===== config.mk =====
export PLATFORM = asap7
export DESIGN_NAME = dm_arbiter_flat
export DESIGN_NICKNAME = d
export VERILOG_FILES = /design/src/rtl/dm_arbiter_pkg.sv /design/src/rtl/dm_arbiter_if.sv /design/src/rtl/dm_arbiter.sv /design/src/flat_wrapper.sv
export SDC_FILE = /design/constraint.sdc
export NUM_CORES = 1
export LEC_CHECK = 0
export BUFFER_PORTS_ARGS = -buffer_cell BUFx2_ASAP7_75t_R
export CAP_MARGIN = 40
export CELL_PAD_IN_SITES_DETAIL_PLACEMENT = 0
export CELL_PAD_IN_SITES_GLOBAL_PLACEMENT = 2
export CORE_MARGIN = 1
export CORE_UTILIZATION = 23
export CORNER = WC
export CTS_CLUSTER_DIAMETER = 5
export DETAILED_ROUTE_END_ITERATION = 8
export PLACE_DENSITY_LB_ADDON = 0.1
export RECOVER_POWER = 100
export SYNTH_ARGS = -nofsm -noshare
export SYNTH_HDL_FRONTEND = slang
export SYNTH_SLANG_ARGS = --single-unit
export TNS_END_PERCENT = 5

===== constraint.sdc =====
# times in ps, capacitances in fF
create_clock -name clk -period 630 [get_ports clk]
set_input_delay 31.5 -clock clk [delete_from_list [all_inputs] [get_ports clk]]
set_output_delay 31.5 -clock clk [all_outputs]
set_load 10 [all_outputs]

===== src/rtl/dm_arbiter_pkg.sv =====
// Shared types and constants for the data_memory port arbiter.
package dm_arb_pkg;

  typedef enum logic [1:0] {
    IDLE     = 2'd0,
    CPU_ACC  = 2'd1,
    SCAN_ACC = 2'd2
  } arb_state_t;

  typedef enum logic {
    OWN_CPU  = 1'b0,
    OWN_SCAN = 1'b1
  } owner_t;

  // dm_ctrl size/sign codes understood by data_memory
  localparam logic [2:0] DM_LB  = 3'b000;
  localparam logic [2:0] DM_LH  = 3'b001;
  localparam logic [2:0] DM_LW  = 3'b010;
  localparam logic [2:0] DM_LBU = 3'b100;
  localparam logic [2:0] DM_LHU = 3'b101;

endpackage


===== src/rtl/dm_arbiter_if.sv =====
// Bundle of CPU, scan-engine and data_memory signals around the arbiter.
// slave is the arbiter's view, master is the surrounding system's view.
interface dm_arbiter_if #(
  parameter int IDX_W = 3
);
  logic             cpu_req;
  logic             cpu_we;
  logic [31:0]      cpu_addr;
  logic [31:0]      cpu_wdata;
  logic [2:0]       cpu_dm_ctrl;
  logic             cpu_ack;
  logic [31:0]      cpu_rdata;
  logic             cpu_stall;

  logic             scan_start;
  logic [31:0]      scan_base;
  logic             scan_busy;
  logic             scan_wr_en;
  logic [IDX_W-1:0] scan_idx;
  logic [31:0]      scan_data;
  logic             scan_done;

  logic [31:0]      mem_addr;
  logic [31:0]      mem_wdata;
  logic             mem_we;
  logic [2:0]       mem_dm_ctrl;
  logic [31:0]      mem_rdata;

  modport slave (
    input  cpu_req, cpu_we, cpu_addr, cpu_wdata, cpu_dm_ctrl,
    output cpu_ack, cpu_rdata, cpu_stall,
    input  scan_start, scan_base,
    output scan_busy, scan_wr_en, scan_idx, scan_data, scan_done,
    output mem_addr, mem_wdata, mem_we, mem_dm_ctrl,
    input  mem_rdata
  );

  modport master (
    output cpu_req, cpu_we, cpu_addr, cpu_wdata, cpu_dm_ctrl,
    input  cpu_ack, cpu_rdata, cpu_stall,
    output scan_start, scan_base,
    input  scan_busy, scan_wr_en, scan_idx, scan_data, scan_done,
    input  mem_addr, mem_wdata, mem_we, mem_dm_ctrl,
    output mem_rdata
  );
endinterface


===== src/rtl/dm_arbiter.sv =====
// Arbiter for the single data_memory port, shared between the CPU load/store
// stage and the VGA debug-buffer scan engine. Ties alternate between owners;
// the scan engine streams SCAN_WORDS consecutive words per burst.
module dm_arbiter
  import dm_arb_pkg::*;
#(
  parameter int SCAN_WORDS = 8,
  parameter int IDX_W      = (SCAN_WORDS > 1) ? $clog2(SCAN_WORDS) : 1
) (
  input  logic        clk,
  input  logic        rst,
  dm_arbiter_if.slave bus
);

  localparam logic [1:0] ST_IDLE = IDLE;
  localparam logic [1:0] ST_CPU  = CPU_ACC;
  localparam logic [1:0] ST_SCAN = SCAN_ACC;

  localparam logic [IDX_W-1:0] LAST_IDX = IDX_W'(SCAN_WORDS - 1);

  logic [1:0]       state;
  logic [1:0]       state_next;
  owner_t           last_owner;
  logic             scan_busy_q;
  logic             scan_done_q;
  logic [IDX_W-1:0] idx;
  logic [31:0]      scan_base_q;

  logic             cpu_elig;
  logic             scan_elig;
  logic             scan_last;
  logic [31:0]      scan_addr;

  // The final word of a burst must not re-grant the scan engine, since its
  // busy flag only clears at the edge that ends that access.
  assign scan_last = (state == ST_SCAN) && (idx == LAST_IDX);
  assign cpu_elig  = bus.cpu_req && (state != ST_CPU);
  assign scan_elig = scan_busy_q && !scan_last;
  assign scan_addr = (scan_base_q & 32'hFFFF_FFFC) + (32'(idx) << 2);

  // Pick the next owner; on a tie the side not served most recently wins.
  always_comb begin
    state_next = ST_IDLE;
    if (cpu_elig && scan_elig)
      state_next = (last_owner == OWN_SCAN) ? ST_CPU : ST_SCAN;
    else if (cpu_elig)
      state_next = ST_CPU;
    else if (scan_elig)
      state_next = ST_SCAN;
  end

  // Register the grant and remember who received it.
  always_ff @(posedge clk or posedge rst) begin
    if (rst) begin
      state      <= ST_IDLE;
      last_owner <= OWN_SCAN;
    end else begin
      state <= state_next;
      if (state_next == ST_CPU)
        last_owner <= OWN_CPU;
      else if (state_next == ST_SCAN)
        last_owner <= OWN_SCAN;
    end
  end

  // Scan burst bookkeeping: start latch, word index and completion pulse.
  always_ff @(posedge clk or posedge rst) begin
    if (rst) begin
      scan_busy_q <= 1'b0;
      scan_done_q <= 1'b0;
      idx         <= '0;
      scan_base_q <= '0;
    end else begin
      scan_done_q <= 1'b0;
      if (scan_last) begin
        scan_busy_q <= 1'b0;
        scan_done_q <= 1'b1;
        idx         <= '0;
      end else if (state == ST_SCAN) begin
        idx <= idx + 1'b1;
      end
      if (bus.scan_start && !scan_busy_q) begin
        scan_base_q <= bus.scan_base;
        idx         <= '0;
        scan_busy_q <= 1'b1;
      end
    end
  end

  // Steer the memory port from whichever side owns the current cycle.
  always_comb begin
    bus.mem_addr    = 32'h0;
    bus.mem_wdata   = 32'h0;
    bus.mem_we      = 1'b0;
    bus.mem_dm_ctrl = DM_LW;
    case (state)
      ST_CPU: begin
        bus.mem_addr    = bus.cpu_addr;
        bus.mem_wdata   = bus.cpu_wdata;
        bus.mem_we      = bus.cpu_we;
        bus.mem_dm_ctrl = bus.cpu_dm_ctrl;
      end
      ST_SCAN: begin
        bus.mem_addr = scan_addr;
      end
      default: ;
    endcase
  end

  assign bus.cpu_ack    = (state == ST_CPU);
  assign bus.cpu_rdata  = bus.cpu_ack ? bus.mem_rdata : 32'h0;
  assign bus.cpu_stall  = bus.cpu_req & ~bus.cpu_ack;
  assign bus.scan_busy  = scan_busy_q;
  assign bus.scan_done  = scan_done_q;
  assign bus.scan_wr_en = (state == ST_SCAN);
  assign bus.scan_idx   = idx;
  assign bus.scan_data  = bus.scan_wr_en ? bus.mem_rdata : 32'h0;

endmodule


===== src/flat_wrapper.sv =====
// flat-port wrapper written by rule: the top's interface ports become plain ports
module dm_arbiter_flat import dm_arb_pkg::*;
#(
  parameter int SCAN_WORDS = 8,
  parameter int IDX_W      = (SCAN_WORDS > 1) ? $clog2(SCAN_WORDS) : 1
)
  (clk, rst, bus_cpu_req, bus_cpu_we, bus_cpu_addr, bus_cpu_wdata, bus_cpu_dm_ctrl, bus_cpu_ack, bus_cpu_rdata, bus_cpu_stall, bus_scan_start, bus_scan_base, bus_scan_busy, bus_scan_wr_en, bus_scan_idx, bus_scan_data, bus_scan_done, bus_mem_addr, bus_mem_wdata, bus_mem_we, bus_mem_dm_ctrl, bus_mem_rdata);
  dm_arbiter_if #(.IDX_W(IDX_W)) bus_i ();
  input  logic clk;
  input  logic rst;
  input wire logic [$bits(bus_i.cpu_req)-1:0] bus_cpu_req;
  input wire logic [$bits(bus_i.cpu_we)-1:0] bus_cpu_we;
  input wire logic [$bits(bus_i.cpu_addr)-1:0] bus_cpu_addr;
  input wire logic [$bits(bus_i.cpu_wdata)-1:0] bus_cpu_wdata;
  input wire logic [$bits(bus_i.cpu_dm_ctrl)-1:0] bus_cpu_dm_ctrl;
  output wire logic [$bits(bus_i.cpu_ack)-1:0] bus_cpu_ack;
  output wire logic [$bits(bus_i.cpu_rdata)-1:0] bus_cpu_rdata;
  output wire logic [$bits(bus_i.cpu_stall)-1:0] bus_cpu_stall;
  input wire logic [$bits(bus_i.scan_start)-1:0] bus_scan_start;
  input wire logic [$bits(bus_i.scan_base)-1:0] bus_scan_base;
  output wire logic [$bits(bus_i.scan_busy)-1:0] bus_scan_busy;
  output wire logic [$bits(bus_i.scan_wr_en)-1:0] bus_scan_wr_en;
  output wire logic [$bits(bus_i.scan_idx)-1:0] bus_scan_idx;
  output wire logic [$bits(bus_i.scan_data)-1:0] bus_scan_data;
  output wire logic [$bits(bus_i.scan_done)-1:0] bus_scan_done;
  output wire logic [$bits(bus_i.mem_addr)-1:0] bus_mem_addr;
  output wire logic [$bits(bus_i.mem_wdata)-1:0] bus_mem_wdata;
  output wire logic [$bits(bus_i.mem_we)-1:0] bus_mem_we;
  output wire logic [$bits(bus_i.mem_dm_ctrl)-1:0] bus_mem_dm_ctrl;
  input wire logic [$bits(bus_i.mem_rdata)-1:0] bus_mem_rdata;
  assign bus_i.cpu_req = bus_cpu_req;
  assign bus_i.cpu_we = bus_cpu_we;
  assign bus_i.cpu_addr = bus_cpu_addr;
  assign bus_i.cpu_wdata = bus_cpu_wdata;
  assign bus_i.cpu_dm_ctrl = bus_cpu_dm_ctrl;
  assign bus_cpu_ack = bus_i.cpu_ack;
  assign bus_cpu_rdata = bus_i.cpu_rdata;
  assign bus_cpu_stall = bus_i.cpu_stall;
  assign bus_i.scan_start = bus_scan_start;
  assign bus_i.scan_base = bus_scan_base;
  assign bus_scan_busy = bus_i.scan_busy;
  assign bus_scan_wr_en = bus_i.scan_wr_en;
  assign bus_scan_idx = bus_i.scan_idx;
  assign bus_scan_data = bus_i.scan_data;
  assign bus_scan_done = bus_i.scan_done;
  assign bus_mem_addr = bus_i.mem_addr;
  assign bus_mem_wdata = bus_i.mem_wdata;
  assign bus_mem_we = bus_i.mem_we;
  assign bus_mem_dm_ctrl = bus_i.mem_dm_ctrl;
  assign bus_i.mem_rdata = bus_mem_rdata;
  dm_arbiter #(.SCAN_WORDS(SCAN_WORDS), .IDX_W(IDX_W)) u_core (.clk(clk), .rst(rst), .bus(bus_i));
endmodule

==> flow_metrics.py, run 1 <==
metrics = {
    "setup_path": {
        "endpoint_kind": "output port",
        "path_max_fanout": 6,
        "critical_path_class": "register to output port",
        "required_ps": 599,
        "crit_arrival_ps": 586,
        "critPathLaunchType": "register",
    },
    "global_routing": {
        "grt_overflow_total": 0,
        "grt_pass1_vias": 4867,
        "grt_pass1_wl_mm": 2.50,
        "grt_start_max_net_pins": 64,
        "grt_usage": 0.0732,
    },
    "clock_tree": {
        "htree_levels": 2,
        "cts_root_buf": "BUFx4",
        "clk_path_buf_depth": 2,
        "cts_buffers": 5,
        "cts.clk_slew.worst_paths_ps": 35,
        "cts_sinks": 38,
        "cts_tree": "done",
        "clk_latency_ps": 82,
    },
    "synth": {
        "yosysWarnings": 1,
        "postSynthRegisterBits": 38,
        "synthCells": 385,
        "synth_area_um2": 47.3,
        "synth-seq-area-share": 0.305,
        "synth_cell_types": 30,
        "avgSynthCellArea_um2": 0.123,
    },
    "timing": {
        "min_period_ps": 618,
        "period_share": 0.980,
        "skew_ps": 5.82,
        "grt_setup_unrepaired": "yes",
        "max_slew_margin": -0.350,
        "worst_pin_slew_ps": 432,
        "setup_viol": 0,
        "tns_ps": 0,
        "hold_viol": 0,
        "fmax_mhz": 1620,
        "slew_viol_final": 64,
    },
    "floorplan": {
        "start_util": 0.236,
        "rows": 52,
        "io_pins": 276,
        "die_area_um2": 267,
        "core_um2": 200,
        "die_x_um": 16.3,
        "die_h_um": 16.3,
    },
    "drt": {
        "viasPerCell": 6.27,
        "post_drt_wl_per_cell_um": 2.11,
        "vias": 5125,
        "drcViolationCount": 0,
        "routed.top_layer": "M5",
        "drtIter0Drc": 108,
        "dr_wl_m4_um": 191,
        "firstDrtPassIters": 4,
        "routed_wl_mm": 1.73,
        "m3_length_um": 744,
        "m2_length_um": 672,
        "postRouteAntennaNets": 0,
    },
    "cells_and_area": {
        "drive_gt1_frac": 0.583,
        "stdcell_count": 818,
        "antenna_cells": 0,
        "design_area_um2": 73.5,
        "fillerInstances": 1097,
        "nets": 850,
        "final_util": 0.367,
        "synthToLayoutAreaGrowth_pct": 55.6,
    },
    "run_status": {
        "outcome": "finished with violations",
        "failed_checks": "max-slew violations",
    },
    "power": {
        "p_per_area_nw_per_um2": 10900,
        "p_total_uw": 804,
        "leakage_uw": 0.845,
        "ir_drop_uv": 2430,
    },
    "placed_design": {
        "placed_cells": 757,
        "placed_cell_area_um2": 68.5,
        "place_hpwl_mm": 1.32,
        "place.gp.congestion": 0.568,
        "io_buffers": 273,
    },
    "hold_path": {
        "min_path_type": "primary input to register",
    },
    "flow_run": {
        "maxCapViolCount": 0,
    },
}
synth_stat cells:
master	instances	area [µm²]
AND2x2	4	0.350
BUFx3	1	0.0875
OAI21x1	7	0.816
OR4x1	7	0.714
AO22x1	11	1.44
AND3x1	102	8.92
FAx1	1	0.204
OR2x4	1	0.117
INVx1	13	0.569
AO32x1	17	1.98
OA211x2	1	0.117
NOR2x1	3	0.262
OR3x1	13	1.14
OR4x2	5	0.583
DFFASRHQNx1	38	14.4
XOR2x2	11	1.76
AO22x2	2	0.292
BUFx12f	1	0.262
MAJx2	1	0.131
OA21x2	32	3.27
NAND2x1	43	3.76
OR5x1	4	0.467
OR2x2	5	0.437
OA222x2	1	0.175
OR3x2	1	0.102
BUFx2	50	3.65
TIEHIx1	1	0.0437
XNOR2x2	4	0.642
BUFx6f	2	0.292
AO21x1	3	0.262
flip-flops by register name, summed over array words and instances (netlist names):
register	flops
u_core.scan_base_q	30
u_core.bus.scan_idx	3
u_core.state	2
u_core.bus.scan_busy	1
u_core.bus.scan_done	1
u_core.last_owner	1
layout by cell type, fill, tap and decap left out, drive strengths merged, types with 13 or more instances in the layout:
master     count
AND3         102
AO22          13
AO32          17
BUF          345
DFFASRHQN     38
INV           13
NAND2         43
OA21          32
OR3           14
OR4           13
TIEHI         38
where the power goes:
part / internal [µW] / switching, µW
Sequential: 96.3 / 29.0
Clock: 21.8 / 18.5
Combinational: 210 / 427
worst max-delay path: stages, from the launching register on:
cell and delay (ps):
DFFASRHQNx1 111, OA211x2 79, OR4x2 92, BUFx2 49, OR4x1 67, NAND2x1 19
AO32x1 41, BUFx4f 44
cell type report:
class                   instances  area, µm²  share of cell area
multi-input cells             280       28.1               0.382
repair buffers                337       24.8               0.337
flip-flops and latches         38       14.4               0.196
well taps                     104       3.03              0.0413
tie cells                      38       1.66              0.0226
clock buffers                   8      0.962              0.0131
inverters                      13      0.612             0.00833
timing repair:
| item | 4_1_cts | 5_1_grt |
|---|---|---|
| setup buffers | 9 | 0 |
| resized for setup | 3 | 10 |
| hold endpoints to repair | 48 | 9 |
| gates cloned | 0 | 1 |
| pin swaps | 1 | 3 |
| hold buffers | 34 | 9 |
| endpoints found under the setup margin | 21 | 11 |
through the flow:
step / hold slack (ps) / worst slack [ps]
floorplan: 41.4 / 70.7
global placement: 67.7 / 46.6
detailed placement: 67.8 / 44.6
CTS: 2.13 / 1.54
global route: 0.0355 / -6.93
finish: 5.65 / 12.5
logic make-up after synthesis:
logic type / Yosys count / synth area share
adders and majority gates: 2 / 0.00710
buffers and inverters: 67 / 0.103
AOI/OAI and AO/OA: 74 / 0.177
DFF: 38 / 0.305
xor gates and xnor gates: 15 / 0.0509
other: 1 / 0.000926
and+or+nand+nor: 188 / 0.357
worst paths after layout:
check / startpoint / end / slack (ps) / depth (start not counted)
max: u_core.bus.scan_idx[1] / bus_mem_addr[13] / 12 / 7
min: bus_scan_base[24] / u_core.scan_base_q[24] / 6 / 3
max reg2reg: u_core.state[0] / u_core.last_owner / 102 / 6
min reg2reg: u_core.last_owner / u_core.last_owner / 107 / 2
max in group asynchronous: rst / u_core.scan_base_q[28] / 396 / 5
min in group asynchronous: rst / u_core.bus.scan_idx[2] / 53 / 4
layer usage:
layer / up-vias / global-route usage
M1: 1983 / -
M2: 2648 / 0.160
M3: 360 / 0.137
M4: 134 / 0.0323
M5: 0 / 0.0297
M6: 0 / 0
M7: - / 0
(Power assumes the default switching activity.)
==> inputs of run 2 (changes only) <==
- BUFFER_PORTS_ARGS: -buffer_cell BUFx2_ASAP7_75t_R -> default
- CORE_UTILIZATION: 23 -> 35
- DONT_BUFFER_PORTS: default -> 1
==> run 2 against run 1 <==
Effect of this change: the flow still finishes with violations (max-slew violations); combinational power down 8.0%; sequential share of layout area grew 6.2 points; die area is 30% lower; register-to-register slack better by 30 ps; global-route usage rose by 1.3 points; first-iteration DRC count rose by 130%; clock skew up 0.25 ps; non-clock buffer count down 234; power shrank 6.4%; largest power group unchanged.
==> flow_metrics.py, run 2 (synthesis results as in run 1) <==
metrics = {
    "cells_and_area": {
        "mostFrequentLayoutCell": "AND3x1",
        "drive_gt1_frac": 0.388,
        "largest_reg_flops": 30,
        "most-common-layout-cells": "102 x AND3x1, 87 x BUFx2, 43 x NAND2x1, 38 x DFFASRHQNx1, 38 x TIEHIx1",
        "final-seq-area_um2": 14.4,
        "top_register": "u_core.scan_base_q",
        "stdcell_count": 563,
        "nets": 615,
        "antenna_cells": 0,
        "fillerInstances": 698,
        "multi_input_area_um2": 28.0,
        "design_area_um2": 55.9,
        "synthToLayoutAreaGrowth_pct": 18.2,
    },
    "timing": {
        "worst_pin_slew_ps": 421,
        "fmax_mhz": 1600,
        "setup_viol": 0,
        "max_slew_margin": -0.314,
        "period_share": 0.991,
        "slew_viol_final": 64,
        "grt_setup_unrepaired": "yes",
        "hold_viol": 0,
        "skew_ps": 6.08,
        "min_period_ps": 624,
    },
    "global_routing": {
        "grt_usage": 0.0862,
        "grt_pass1_vias": 4065,
        "grt_start_max_net_pins": 70,
        "grt_pass1_wl_mm": 2.04,
        "grt_overflow_total": 0,
    },
    "drt": {
        "postRouteAntennaNets": 0,
        "routed_wl_mm": 1.41,
        "vias": 4214,
        "drtIter0Drc": 244,
        "post_drt_wl_per_cell_um": 2.50,
        "viasPerCell": 7.48,
        "firstDrtPassIters": 4,
        "drcViolationCount": 0,
    },
    "run_status": {
        "failed_checks": "max-slew violations",
        "outcome": "finished with violations",
    },
    "setup_path": {
        "endpoint_kind": "output port",
        "crit_arrival_ps": 593,
        "cp-startpoint": "u_core.bus.scan_idx[1]",
        "required_ps": 599,
        "path_max_fanout": 15,
        "critPathCapture": "bus_mem_addr[28]",
        "critPathLaunchType": "register",
        "r2r-start": "u_core.bus.scan_busy",
        "r2r_slack_ps": 132,
        "reg2regPathDepth": 4,
        "r2r-end": "u_core.scan_base_q[16]",
        "critical_path_class": "register to output port",
    },
    "placed_design": {
        "placed_cell_area_um2": 49.4,
        "place_hpwl_mm": 1.07,
        "placed_cells": 480,
        "place.gp.congestion": 0.602,
        "io_buffers": 0,
    },
    "floorplan": {
        "rows": 42,
        "die_x_um": 13.6,
        "core_um2": 131,
        "io_pins": 276,
        "start_util": 0.361,
        "die_h_um": 13.6,
        "die_area_um2": 185,
    },
    "flow_run": {
        "maxCapViolCount": 0,
    },
    "clock_tree": {
        "cts_sinks": 38,
        "htree_levels": 2,
        "cts_buffers": 5,
        "clk_path_buf_depth": 2,
        "cts.clk_slew.worst_paths_ps": 36,
        "cts_root_buf": "BUFx4",
        "cts_tree": "done",
        "clk_latency_ps": 82,
    },
    "power": {
        "ir_drop_uv": 3240,
        "leakage_uw": 0.531,
        "p_per_area_nw_per_um2": 13500,
    },
    "hold_path": {
        "min_path_type": "primary input to register",
    },
}
## run 2: changes by cell type in the layout (fill, tap and decap cells not counted), sizes merged
cell / change
INV: +2
BUF: -236
OR4: -1
## run 2: worst min-delay path by stage
stage	startpoint	to	slack, ps	cells after the start
after CTS	bus_scan_base[14]	u_core.scan_base_q[14]	3	3
after detailed placement	rst	u_core.state[0]	37	1
final	bus_scan_base[27]	u_core.scan_base_q[27]	5	3
after floorplan	bus_scan_start	u_core.bus.scan_busy	41	1
after global placement	rst	u_core.state[0]	36	1
after global routing	bus_scan_base[18]	u_core.scan_base_q[18]	0.05	3
## run 2: critical path: stages (launching register included)
cell and delay [ps]:
DFFASRHQNx1 114, OA211x2 72, OR4x2 103, OR4x2 87
XOR2x2 55, AO22x1 32, BUFx5 46
## run 2: where the power goes
part / total (µW) / switching (µW) / internal [µW]
logic: 587 / 407 / 179
clock network: 35.9 / 19.4 / 16.4
registers: 129 / 32.9 / 96.3
## run 2: stage by stage
| stage | setup slack [ps] | total power [µW] | hold slack, ps | setup TNS [ps] | util |
|---|---|---|---|---|---|
| 6_report | 5.77 | 752 | 5.06 | 0 | 0.426 |
| 3_3_place_gp | 54.7 | 683 | 36.4 | 0 | 0.377 |
| 2_1_floorplan | 70.7 | 658 | 41.4 | 0 | - |
| 5_1_grt | -18.4 | 775 | 0.0503 | -33.7 | 0.426 |
| 3_5_place_dp | 49.8 | 683 | 36.6 | 0 | 0.377 |
| 4_1_cts | 0.445 | 750 | 2.51 | 0 | 0.424 |
## run 2: layout make-up
| type | count | share of cell area |
|---|---|---|
| Clock inverter | 2 | 0.00261 |
| Timing Repair Buffer | 103 | 0.141 |
| Sequential cell | 38 | 0.258 |
| Tie cell | 38 | 0.0297 |
| Clock buffer | 6 | 0.0123 |
| Inverter | 13 | 0.0112 |
| Multi-Input combinational cell | 279 | 0.501 |
| Tap cell | 84 | 0.0438 |
## run 2: per-layer routing
layer | GRT usage | wire, µm
M7 | 0 | 0
M6 | 0 | 0
M5 | 0.0425 | 116
M4 | 0.0540 | 231
M3 | 0.172 | 635
M2 | 0.156 | 423
## run 2: what timing repair did
item / CTS / global route
pin swaps: 1 / 3
endpoints found under the hold margin: 48 / 2
setup buffers: 4 / 0
hold buffers: 69 / 2
gates resized for setup: 2 / 7
endpoints found under the setup margin: 20 / 7
==> inputs of run 3 (changes only) <==
- CELL_PAD_IN_SITES_DETAIL_PLACEMENT: 0 -> 1
- CELL_PAD_IN_SITES_GLOBAL_PLACEMENT: 2 -> 1
==> run 3 against run 2 <==
Effect of this change: the run still ends with max-slew violations unresolved; critical path depth is the same; clock power grew 14%; global-route usage grew 0.18 points; core utilization grew 0.41 points; clock skew grew 0.33 ps; non-clock buffer count grew 9; maximum frequency grew 1.6%; register-to-register slack lost 4 ps; die area is the same; clock-buffer cell count grew 2; critical path type unchanged.
==> flow_metrics.py, run 3 (synthesis results as in run 1) <==
metrics = {
    "timing": {
        "slew_viol_final": 134,
        "period_share": 0.975,
        "hold_viol": 0,
        "min_period_ps": 614,
        "grt_setup_unrepaired": "no",
        "tns_ps": 0,
        "max_slew_margin": -0.320,
        "setup_viol": 0,
        "fmax_mhz": 1630,
        "skew_ps": 6.41,
        "worst_pin_slew_ps": 422,
    },
    "floorplan": {
        "die_h_um": 13.6,
        "die_area_um2": 185,
        "core_um2": 131,
        "die_x_um": 13.6,
        "io_pins": 276,
        "start_util": 0.361,
        "rows": 42,
    },
    "clock_tree": {
        "cts.clk_slew.worst_paths_ps": 33,
        "cts_sinks": 38,
        "clk_path_buf_depth": 2,
        "htree_levels": 2,
        "cts_root_buf": "BUFx4",
        "cts_buffers": 5,
        "cts_tree": "done",
        "clk_latency_ps": 83,
    },
    "setup_path": {
        "path_max_fanout": 5,
        "crit_arrival_ps": 583,
        "critical_path_class": "register to output port",
        "r2r_slack_ps": 128,
        "r2r-start": "u_core.bus.scan_busy",
        "required_ps": 599,
        "reg2regPathDepth": 4,
        "r2r-end": "u_core.scan_base_q[30]",
        "critPathLaunchType": "register",
        "endpoint_kind": "output port",
    },
    "power": {
        "p_seq_frac": 0.167,
        "power_frac_clock": 0.053,
        "p_per_area_nw_per_um2": 13600,
        "power_switching_share": 0.606,
        "p_comb_frac": 0.780,
        "power_switching_uw": 464,
        "ir_drop_uv": 4240,
        "leakage_uw": 0.534,
        "internal_power_uw": 301,
    },
    "run_status": {
        "failed_checks": "max-slew violations",
        "outcome": "finished with violations",
    },
    "hold_path": {
        "holdPathStages": 3,
        "hold_path_startpoint": "bus_cpu_req",
        "min_path_type": "primary input to register",
        "min_to": "u_core.state[1]",
    },
    "cells_and_area": {
        "nets": 625,
        "top_register": "u_core.scan_base_q",
        "synthToLayoutAreaGrowth_pct": 19.4,
        "antenna_cells": 0,
        "design_area_um2": 56.4,
        "multi_input_area_um2": 28.1,
        "most-common-layout-cells": "107 x BUFx2, 102 x AND3x1, 43 x NAND2x1, 38 x DFFASRHQNx1, 38 x TIEHIx1",
        "fillerInstances": 902,
        "largest_reg_flops": 30,
        "drive_gt1_frac": 0.393,
        "mostFrequentLayoutCell": "BUFx2",
        "final-seq-area_um2": 14.4,
    },
    "global_routing": {
        "grt_usage": 0.0880,
        "grt_pass1_wl_mm": 2.10,
        "grt_start_max_net_pins": 70,
        "grt_pass1_vias": 4189,
        "grt_overflow_total": 0,
    },
    "drt": {
        "routed_wl_mm": 1.45,
        "viasPerCell": 7.50,
        "post_drt_wl_per_cell_um": 2.54,
        "postRouteAntennaNets": 0,
        "drtIter0Drc": 234,
        "vias": 4295,
        "firstDrtPassIters": 4,
        "drcViolationCount": 0,
    },
    "placed_design": {
        "place.gp.congestion": 0.583,
        "placed_cell_area_um2": 49.8,
        "place_hpwl_mm": 1.08,
        "io_buffers": 0,
    },
    "flow_run": {
        "maxCapViolCount": 0,
    },
}
[run 3: cell types whose count changed in the layout (fill, tap and decap cells not counted), sizes merged]
cell  before  now
BUF      109  120
INV       15   13
OR4       12   13
[run 3: stage by stage]
step           hold WS, ps  utilization  worst slack [ps]  instances  total power, µW
2_1_floorplan         41.4            -              70.7        422              658
3_3_place_gp          36.7        0.380              58.1        487              687
3_5_place_dp          37.6        0.380              57.2        487              688
4_1_cts               1.88        0.426             0.570        565              759
5_1_grt              0.164        0.430              1.79        573              789
6_report              2.30        0.430              15.6        573              765
[run 3: power by group through the flow]
| stage | clock network, µW | registers (µW) | logic [µW] |
|---|---|---|---|
| floorplan | 0 | 129 | 529 |
| finish | 40.9 | 128 | 596 |
| global placement | 0 | 133 | 554 |
| CTS | 41.3 | 130 | 588 |
| detailed placement | 0 | 133 | 555 |
| global route | 42.8 | 130 | 616 |
[run 3: per-layer routing]
layer,GRT usage,share of wire,vias up,wire [µm]
M7,0,0,-,0
M2,0.168,0.31,2248,458
M4,0.0496,0.15,123,221
M1,-,-,1533,-
M5,0.0420,0.083,0,121
M3,0.174,0.45,391,652
M6,0,0,0,0
[run 3: worst max path at each step]
stage / from / endpoint
detailed placement: u_core.scan_base_q[4] / bus_mem_addr[10]
floorplan: u_core.bus.scan_idx[1] / bus_mem_addr[20]
CTS: u_core.scan_base_q[6] / bus_mem_addr[10]
global placement: u_core.scan_base_q[4] / bus_mem_addr[10]
global route: u_core.scan_base_q[16] / bus_mem_addr[28]
finish: u_core.scan_base_q[17] / bus_mem_addr[28]
[run 3: worst max-delay path, cell delays in order (launching register included)]
cell and delay, ps:
DFFASRHQNx1 126, OR5x1 97, OR3x1 65, OR4x2 78
XOR2x2 54, AO22x1 32, BUFx3 48
[run 3: timing repair]
item                                    in CTS  in global routing
endpoints found under the hold margin       49                  0
setup buffers                                4                  7
gates cloned                                 0                  1
pin swaps                                    1                  1
endpoints found under the setup margin      21                  6
resized for setup                            1                  1
hold buffers                                66                  0
[run 3: area by class of cell]
cell class / count / area share
clock buffers: 8 / 0.0171
inverters: 13 / 0.0109
multi-input cells: 280 / 0.498
flip-flops and latches: 38 / 0.255
well taps: 84 / 0.0434
tie cells: 38 / 0.0295
repair buffers: 112 / 0.146
